**src/rtl/wide_acc_pkg.sv**
```systemverilog
// Shared sizing helpers for the wide streaming accumulator.
// Latency: n/a (compile-time constants only).
// Backpressure: n/a.
package wide_acc_pkg;

   // Number of carry-pipeline chunks needed to cover the accumulator.
   function automatic int calc_num_stages(input int acc_width, input int stage_width);
      return (acc_width + stage_width - 1) / stage_width;
   endfunction

   // Width of the most significant chunk (may be narrower than the others).
   function automatic int calc_top_width(input int acc_width, input int stage_width);
      return acc_width - (calc_num_stages(acc_width, stage_width) - 1) * stage_width;
   endfunction

   // Edge-to-edge latency from the accepting edge of a last sample to out_valid:
   // one input register, one adder per chunk along the skew, one output register.
   function automatic int calc_latency(input int acc_width, input int stage_width);
      return calc_num_stages(acc_width, stage_width) + 1;
   endfunction

   localparam int DEFAULT_ACC_WIDTH   = 272;
   localparam int DEFAULT_STAGE_WIDTH = 64;
   localparam int DEFAULT_LATENCY     = calc_latency(DEFAULT_ACC_WIDTH, DEFAULT_STAGE_WIDTH);

endpackage

```
**src/rtl/acc_chunk_stage.sv**
```systemverilog
// One chunk of the skewed accumulator: input skew, chunk adder + carry, output deskew.
// Latency: CHUNK_IDX skew cycles in, 1 adder cycle, NUM_STAGES-CHUNK_IDX-1 deskew cycles out.
// Backpressure: none; processes a chunk on every skewed valid.
module acc_chunk_stage
   import wide_acc_pkg::*;
#(
   parameter int CHUNK_IDX  = 0,
   parameter int NUM_STAGES = 1,
   parameter int CW         = 64
) (
   input  logic          clk,
   input  logic          reset,
   input  logic          in_valid,
   input  logic          in_last,
   input  logic [CW-1:0] in_data,
   input  logic          carry_in,
   output logic          carry_out,
   output logic [CW-1:0] sum_out
);

   // Capture register plus the deskew delay needed to line up with the top chunk.
   localparam int DSK_DEPTH = NUM_STAGES - CHUNK_IDX;

   logic          sk_valid;
   logic          sk_last;
   logic [CW-1:0] sk_data;

   generate
      if (CHUNK_IDX == 0) begin : g_no_skew
         assign sk_valid = in_valid;
         assign sk_last  = in_last;
         assign sk_data  = in_data;
      end else begin : g_skew
         logic [CHUNK_IDX-1:0] v_sr;
         logic [CHUNK_IDX-1:0] l_sr;
         logic [CW-1:0]        d_sr [CHUNK_IDX];

         // Delay the chunk and its flags so it meets the carry from the chunk below.
         always_ff @(posedge clk or posedge reset) begin
            if (reset) begin
               v_sr <= '0;
               l_sr <= '0;
               for (int i = 0; i < CHUNK_IDX; i++) d_sr[i] <= '0;
            end else begin
               v_sr[0] <= in_valid;
               l_sr[0] <= in_last;
               d_sr[0] <= in_data;
               for (int i = 1; i < CHUNK_IDX; i++) begin
                  v_sr[i] <= v_sr[i-1];
                  l_sr[i] <= l_sr[i-1];
                  d_sr[i] <= d_sr[i-1];
               end
            end
         end

         assign sk_valid = v_sr[CHUNK_IDX-1];
         assign sk_last  = l_sr[CHUNK_IDX-1];
         assign sk_data  = d_sr[CHUNK_IDX-1];
      end
   endgenerate

   // cont=1 means the next sample continues the current group; cleared by
   // reset and by a last sample so the next group starts from a zero base.
   logic          cont;
   logic [CW-1:0] acc;
   logic [CW-1:0] base;
   logic [CW:0]   full;

   // Chunk adder with registered carry from the chunk below.
   always_comb begin
      base = cont ? acc : '0;
      full = {1'b0, base} + {1'b0, sk_data} + {{CW{1'b0}}, carry_in};
   end

   // Accumulator, carry and group-continuation state; carry is a one-cycle pulse.
   always_ff @(posedge clk or posedge reset) begin
      if (reset) begin
         acc       <= '0;
         carry_out <= 1'b0;
         cont      <= 1'b0;
      end else if (sk_valid) begin
         acc       <= full[CW-1:0];
         carry_out <= full[CW];
         cont      <= ~sk_last;
      end else begin
         carry_out <= 1'b0;
      end
   end

   logic [CW-1:0] dsk [DSK_DEPTH];

   // Capture the closing chunk sum and walk it to the common alignment point.
   always_ff @(posedge clk or posedge reset) begin
      if (reset) begin
         for (int i = 0; i < DSK_DEPTH; i++) dsk[i] <= '0;
      end else begin
         if (sk_valid && sk_last) dsk[0] <= full[CW-1:0];
         for (int i = 1; i < DSK_DEPTH; i++) dsk[i] <= dsk[i-1];
      end
   end

   assign sum_out = dsk[DSK_DEPTH-1];

endmodule

```
**src/rtl/wide_acc_pipe.sv**
```systemverilog
// Streaming group accumulator with a chunked, skewed carry chain; emits group sum and count.
// Latency: out_valid NUM_STAGES+1 cycles after the edge accepting the last sample.
// Backpressure: none; accepts a sample every cycle in_valid is high.
module wide_acc_pipe
   import wide_acc_pkg::*;
#(
   parameter int IN_WIDTH    = 256,
   parameter int ACC_WIDTH   = 272,
   parameter int STAGE_WIDTH = 64,
   parameter int CNT_WIDTH   = 16
) (
   input  logic                 clk,
   input  logic                 reset,
   input  logic                 in_valid,
   input  logic                 in_last,
   input  logic [IN_WIDTH-1:0]  in_data,
   output logic                 out_valid,
   output logic [ACC_WIDTH-1:0] out_sum,
   output logic [CNT_WIDTH-1:0] out_count
);

   localparam int NUM_STAGES = calc_num_stages(ACC_WIDTH, STAGE_WIDTH);
   localparam int TOP_WIDTH  = calc_top_width(ACC_WIDTH, STAGE_WIDTH);
   localparam int LAT_CYCLES = calc_latency(ACC_WIDTH, STAGE_WIDTH);

   logic                 acc_valid;
   logic                 acc_last;
   logic [ACC_WIDTH-1:0] acc_data;

   // Accept register: sign-extend the sample once, qualify last with valid.
   always_ff @(posedge clk or posedge reset) begin
      if (reset) begin
         acc_valid <= 1'b0;
         acc_last  <= 1'b0;
         acc_data  <= '0;
      end else begin
         acc_valid <= in_valid;
         acc_last  <= in_valid & in_last;
         acc_data  <= ACC_WIDTH'($signed(in_data));
      end
   end

   logic [CNT_WIDTH-1:0] cnt;
   logic [CNT_WIDTH-1:0] cnt_next;
   logic [LAT_CYCLES-1:0] last_pipe;
   logic [CNT_WIDTH-1:0] cnt_pipe [LAT_CYCLES];

   // Saturating increment of the running sample count.
   always_comb begin
      cnt_next = (&cnt) ? cnt : cnt + CNT_WIDTH'(1);
   end

   // Group sample counter and the count/last delay lines that track the sum pipeline.
   always_ff @(posedge clk or posedge reset) begin
      if (reset) begin
         cnt       <= '0;
         last_pipe <= '0;
         for (int i = 0; i < LAT_CYCLES; i++) cnt_pipe[i] <= '0;
      end else begin
         if (in_valid) cnt <= in_last ? '0 : cnt_next;
         last_pipe[0] <= in_valid & in_last;
         if (in_valid && in_last) cnt_pipe[0] <= cnt_next;
         for (int i = 1; i < LAT_CYCLES; i++) begin
            last_pipe[i] <= last_pipe[i-1];
            cnt_pipe[i]  <= cnt_pipe[i-1];
         end
      end
   end

   logic [NUM_STAGES-1:0] carry;
   logic [ACC_WIDTH-1:0]  sum_aligned;

   generate
      for (genvar k = 0; k < NUM_STAGES; k++) begin : g_chunk
         localparam int CW = (k == NUM_STAGES - 1) ? TOP_WIDTH : STAGE_WIDTH;
         logic cin;

         if (k == 0) begin : g_cin0
            assign cin = 1'b0;
         end else begin : g_cin
            assign cin = carry[k-1];
         end

         acc_chunk_stage #(
            .CHUNK_IDX (k),
            .NUM_STAGES(NUM_STAGES),
            .CW        (CW)
         ) u_stage (
            .clk      (clk),
            .reset    (reset),
            .in_valid (acc_valid),
            .in_last  (acc_last),
            .in_data  (acc_data[k*STAGE_WIDTH +: CW]),
            .carry_in (cin),
            .carry_out(carry[k]),
            .sum_out  (sum_aligned[k*STAGE_WIDTH +: CW])
         );
      end
   endgenerate

   // Carry out of the top chunk is the modulo-2^ACC_WIDTH wrap and is dropped.
   logic unused_top_carry;
   assign unused_top_carry = carry[NUM_STAGES-1];

   // Output register: load sum and count on the aligned last, otherwise hold.
   always_ff @(posedge clk or posedge reset) begin
      if (reset) begin
         out_valid <= 1'b0;
         out_sum   <= '0;
         out_count <= '0;
      end else begin
         out_valid <= last_pipe[LAT_CYCLES-1];
         if (last_pipe[LAT_CYCLES-1]) begin
            out_sum   <= sum_aligned;
            out_count <= cnt_pipe[LAT_CYCLES-1];
         end
      end
   end

endmodule

```
**config.mk**
```make
export PLATFORM = asap7
export DESIGN_NAME = wide_acc_pipe
export DESIGN_NICKNAME = d
export VERILOG_FILES = /design/src/rtl/wide_acc_pkg.sv /design/src/rtl/acc_chunk_stage.sv /design/src/rtl/wide_acc_pipe.sv
export SDC_FILE = /design/constraint.sdc
export NUM_CORES = 2
export LEC_CHECK = 0
export ABC_AREA = 1
export ABC_CLOCK_PERIOD_IN_PS = 10760
export BUFFER_PORTS_ARGS = -buffer_cell BUFx4_ASAP7_75t_R
export CAP_MARGIN = 20
export CELL_PAD_IN_SITES_DETAIL_PLACEMENT = 1
export CELL_PAD_IN_SITES_GLOBAL_PLACEMENT = 1
export CORE_UTILIZATION = 42
export CORNER = BC
export DETAILED_ROUTE_END_ITERATION = 6
export PLACE_DENSITY_LB_ADDON = 0.05
export SLEW_MARGIN = 30
export SYNTH_ARGS = -nofsm -noshare
export SYNTH_HDL_FRONTEND = slang
export SYNTH_SLANG_ARGS = --single-unit
```
**constraint.sdc**
```tcl
# times in ps, capacitances in fF
create_clock -name clk -period 10760 [get_ports clk]
set_input_delay 2152 -clock clk [delete_from_list [all_inputs] [get_ports clk]]
set_output_delay 2152 -clock clk [all_outputs]
set_load 1 [all_outputs]
```
## Yosys cells after proc, flatten, opt, wreduce, memory -nomap -nowiden

Cells that the tools add are included.

| word-level totals | value |
|---|---|
| flip-flop bits (word level) | 2266 |
| bits of input ports | 260 |
| output and inout bits | 289 |

| cells by class | value |
|---|---|
| add/subtract/negate cells | 10 |
| multiplexer cells | 11 |
| bitwise operators | 6 |
| reductions and logical operators | 7 |

Operators by type and width:

| operator | count |
|---|---|
| 64-bit by 64-bit adder with 65-bit output | 4 |
| 64-bit 2-to-1 mux | 4 |
| 65-bit by 1-bit adder with 65-bit output | 3 |
| 16-bit 2-to-1 mux | 3 |
| 16-bit by 1-bit adder with 16-bit output | 1 |
| 16-bit by 1-bit adder with 16-bit output, second input constant | 1 |
| 16-bit adder | 1 |
| 16-bit AND reduction | 1 |
| 1-bit logical AND | 6 |
| 1-bit NOT | 5 |
| 1-bit 2-to-1 mux | 4 |
| 1-bit AND | 1 |

## Logic depth before layout (Yosys ltp)

| depth | value |
|---|---|
| depth in word-level cells | 4 |
| depth in mapped cells | 18 |
| gate-level depth less buffers | 15 |

## Cells and area by module

From an unflattened synthesis, not the netlist that was laid out.

| second synthesis, totals | value |
|---|---|
| cell total of the unflattened synthesis | 10956 |
| area total of the unflattened synthesis | 1616.412 sq um |

Modules (own cells, without submodules):

| module | instances | cells each | area each (sq um) |
|---|---|---|---|
| wide_acc_pipe | 1 | 2094 | 350.007 |
| acc_chunk_stage at g_chunk[3].u_stage | 1 | 2121 | 299.838 |
| acc_chunk_stage at g_chunk[2].u_stage | 1 | 2087 | 299.327 |
| acc_chunk_stage at g_chunk[0].u_stage | 1 | 2122 | 299.196 |
| acc_chunk_stage at g_chunk[1].u_stage | 1 | 2081 | 297.928 |
| acc_chunk_stage at g_chunk[4].u_stage | 1 | 451 | 70.115 |

## Worst setup path after synthesis

Ideal clock, no wire load.

| path | value |
|---|---|
| path type | input to register |
| start point | input port in_valid |
| end point | register cnt[15] |
| setup time | 6.0 ps |
| arrival | 2264.8 ps |
| data required time | 10754.0 ps |
| setup slack | 8489.2 ps |
| stages on the path | 4 |
| path through | BUFx2 AND2x2 INVx1 OA211x2 |

RTL lines:

| element | RTL line | source |
|---|---|---|
| start, declared | wide_acc_pipe.sv:14 | `input logic in_valid,` |
| end signal, assigned | wide_acc_pipe.sv:60 | `if (in_valid) cnt <= in_last ? '0 : cnt_next;` |
| end, declared | wide_acc_pipe.sv:43 | `logic [CNT_WIDTH-1:0] cnt;` |

==> impl_metrics.env <==
export IMPL_status="completed"
export IMPL_gp_congestion=0.584
export IMPL_cts_buffer_depth=4
export IMPL_power_switching_w=0.000474
export IMPL_cts_repair_resized=0
export IMPL_setup_viol=0
export IMPL_areaGrowthSynthToFinish_pct=15.2
export IMPL_worstMarginPinSlew_ps=229
export IMPL_switching_share=0.365
export IMPL_port_buffers=548
export IMPL_internal_power_w=0.000824
export IMPL_ctsRootBufferMaster="BUFx16f"
export IMPL_grt_pass1_wl_um=47700
export IMPL_wirelength_um=31200
export IMPL_fin_crit_ps=2652
export IMPL_ir_drop_mv=0.283
export IMPL_cts_tree="done"
export IMPL_fin_worst_skew_ps=18.4
export IMPL_clock_fmax_ghz=0.377
export IMPL_cts_sinks=2246
export IMPL_synth_top_cells_by_area="DFFASRHQNx1 56%, NOR2x1 7.2%, AOI21x1 6.6%, INVx1 6.5%, AND2x2 4.0%"
export IMPL_avgViaCountPerCell=6.51
export IMPL_p_clk_frac=0.212
export IMPL_postCtsSetupRepairBufs=0
export IMPL_slew_violations=0
export IMPL_netlist_instances=9924
export IMPL_power_frac_comb=0.414
export IMPL_slew_headroom=0.283
export IMPL_die_x_um=62.0
export IMPL_design_area_sq_mm=0.00174
export IMPL_p_leak_nw=788
export IMPL_critPathLaunchType="primary input"
export IMPL_drive_gt1_frac=0.176
export IMPL_dpl_cell_area_sq_mm=0.00167
export IMPL_yosys_register_bits=2246
export IMPL_finalSetupTns_ps=0
export IMPL_crit_arrival_ps=2767
export IMPL_fp_coreArea_sq_mm=0.00360
export IMPL_post_route_period_util=0.246
export IMPL_drt_iter0_markers=1726
export IMPL_grt_usage=0.0971
export IMPL_fin_nets=12968
export IMPL_clk_pin_slew_ps=19
export IMPL_synth_avg_cell_area_sq_um=0.152
export IMPL_timing_hold_ws_ps=16.8
export IMPL_yosys_top_cells_count="2247 x INVx1, 2246 x DFFASRHQNx1, 1248 x NOR2x1"
export IMPL_p_seq_frac=0.374
export IMPL_first_pass_iters=4
export IMPL_syn_area_sq_mm=0.00151
export IMPL_async_flop_share=1.00
export IMPL_synth_most_common_cell="INVx1"
export IMPL_grt_pass1_vias=83690
export IMPL_end_kind="async pin"
export IMPL_num_antenna_cells=0
export IMPL_postRouteAntennaNets=0
export IMPL_max_cap_violations=0
export IMPL_rows=222
export IMPL_ys_seq_area_frac=0.563
export IMPL_dr_total_vias=87634
export IMPL_yosysTopAreaCellShare=0.563
export IMPL_ctsHtreeMaxLevel=3
export IMPL_io_pins=549
export IMPL_die_area_sq_mm=0.00385
export IMPL_yosysTopAreaCell="DFFASRHQNx1"
export IMPL_path_max_fanout=126
export IMPL_hold_class="flip-flop to flip-flop"
export IMPL_rsz0062_at_grt="no"
export IMPL_drc=0
export IMPL_finalHoldViolCount=0
export IMPL_hpwlAfterDp_um=24700
export IMPL_initial_core_util=0.421
export IMPL_powerDensity_mw_per_mm2=745
export IMPL_grt_max_degree=127
export IMPL_numCtsBuffers=117
export IMPL_synth_main_ff_cell="DFFASRHQNx1"
export IMPL_required_ps=10874
export IMPL_wl_per_cell_um=2.32
export IMPL_cts_hold_buf=0
export IMPL_clock_latency_ps=113
export IMPL_crit_type="primary input to async pin"
export IMPL_synth_cell_types=44
export IMPL_dieHeight_um=62.0
export IMPL_gr_total_overflow=0
export IMPL_ys_warn_count=1
export IMPL_fillers=22619
==> path summary, 6_finish.rpt <==
path | start | cells past startpoint | to | slack, ps
max | reset | 9 | acc_data[123]$_DFF_PP0_ | 8108
min in group asynchronous | reset | 2 | g_chunk[2].u_stage.dsk[78]$_DFF_PP0_ | 2073
max reg2reg | g_chunk[3].u_stage.cont$_DFFE_PP0P_ | 16 | g_chunk[3].u_stage.acc[34]$_DFFE_PP0P_ | 10290
min reg2reg | g_chunk[1].u_stage.dsk[191]$_DFF_PP0_ | 1 | g_chunk[1].u_stage.dsk[127]$_DFF_PP0_ | 17
min | g_chunk[1].u_stage.dsk[191]$_DFF_PP0_ | 1 | g_chunk[1].u_stage.dsk[127]$_DFF_PP0_ | 17
max in group clk | out_sum[25]$_DFFE_PP0P_ | 2 | out_sum[25] | 8425
==> power by group through the flow <==
stage                     clock network, W  registers [W]  logic [W]
final                             0.000275       0.000486   0.000537
after global routing              0.000289       0.000491   0.000566
after CTS                         0.000280       0.000488   0.000541
after detailed placement                 0       0.000494   0.000539
after global placement                   0       0.000493   0.000536
after floorplan                          0       0.000554   0.000447
==> per-stage QoR <==
stage	setup WS [ps]	utilization	power, W	instances
final	8108	0.485	0.00130	13454
after global routing	8091	0.485	0.00135	13454
after CTS	8205	0.483	0.00131	13437
after detailed placement	8082	0.465	0.00103	13231
after global placement	8084	0.465	0.00103	13231
after floorplan	4246	-	0.00100	12169
==> cells in the final DEF (no fill, tap or decap), types with 25 or more instances in the layout <==
| master | synthesis | final |
|---|---|---|
| MAJx2 | 27 | 27 |
| DFFASRHQNx1 | 2246 | 2246 |
| BUFx24 | 0 | 110 |
| XOR2x2 | 347 | 347 |
| XNOR2x1 | 43 | 43 |
| BUFx3 | 3 | 51 |
| AOI21x1 | 859 | 859 |
| OA21x2 | 112 | 112 |
| AND3x1 | 40 | 40 |
| XNOR2x2 | 62 | 62 |
| OR2x2 | 25 | 25 |
| AND2x2 | 685 | 685 |
| BUFx16f | 0 | 25 |
| INVx3 | 1 | 25 |
| INVx1 | 2247 | 2238 |
| AO21x1 | 605 | 605 |
| NOR2x1 | 1248 | 1244 |
| TIEHIx1 | 1 | 2246 |
| NOR2x2 | 85 | 89 |
| BUFx4 | 0 | 548 |
| NAND2x1 | 507 | 507 |
| OAI21x1 | 413 | 413 |
==> area by class of cell <==
type / count / area [sq um] / area share
Timing Repair Buffer: 631 / 68.0 / 0.0390
Tap cell: 668 / 19.5 / 0.0112
Multi-Input combinational cell: 5197 / 543 / 0.311
Clock inverter: 49 / 6.12 / 0.00351
Sequential cell: 2246 / 851 / 0.489
Inverter: 2260 / 99.2 / 0.0569
Tie cell: 2246 / 98.2 / 0.0564
Clock buffer: 157 / 57.4 / 0.0329
==> cells by family (layout without fill, tap and decap cells) <==
kind of cell             after synthesis  count (layout)  synth area share
AO/OA/AOI/OAI                       2018            2018             0.143
XOR/XNOR                             458             458            0.0490
adder cells (fa/ha/maj)               36              36           0.00356
buffers and inverters               2480            3097            0.0788
flip-flops                          2246            2246             0.563
other                                  1            2246         0.0000289
AND/OR/NAND/NOR                     2685            2685             0.163
==> flip-flops by register name, indices dropped and copies added, names as in the netlist, 4 cells and up <==
| signal | flops |
|---|---|
| g_chunk.u_stage.cont | 5 |
| cnt | 16 |
| g_chunk.u_stage.carry_out | 4 |
| g_chunk.u_stage.sk_data | 129 |
| out_count | 16 |
| out_sum | 272 |
| cnt_pipe | 96 |
| g_chunk.u_stage.sum_out | 272 |
| g_chunk.u_stage.g_skew.v_sr | 4 |
| acc_data | 256 |
| g_chunk.u_stage.g_skew.d_sr | 256 |
| g_chunk.u_stage.dsk | 640 |
| g_chunk.u_stage.acc | 272 |
==> metal layers <==
metal / part of all wire / routed length (um) / GRT usage
M3: 0.50 / 15600 / 0.202
M2: 0.41 / 12900 / 0.240
M4: 0.058 / 1810 / 0.0182
M5: 0.027 / 834 / 0.0163
M6: 0.00016 / 5 / 0
M7: 0 / 0 / 0
==> worst max-delay path, stage by stage <==
cell and delay (ps):
BUFx4 17, INVx3 47, BUFx6f 39, BUFx16f 35, BUFx3 65, BUFx3 65
BUFx6f 65, BUFx6f 39, BUFx16f 26
No activity file was read; power rests on OpenSTA's default activity.
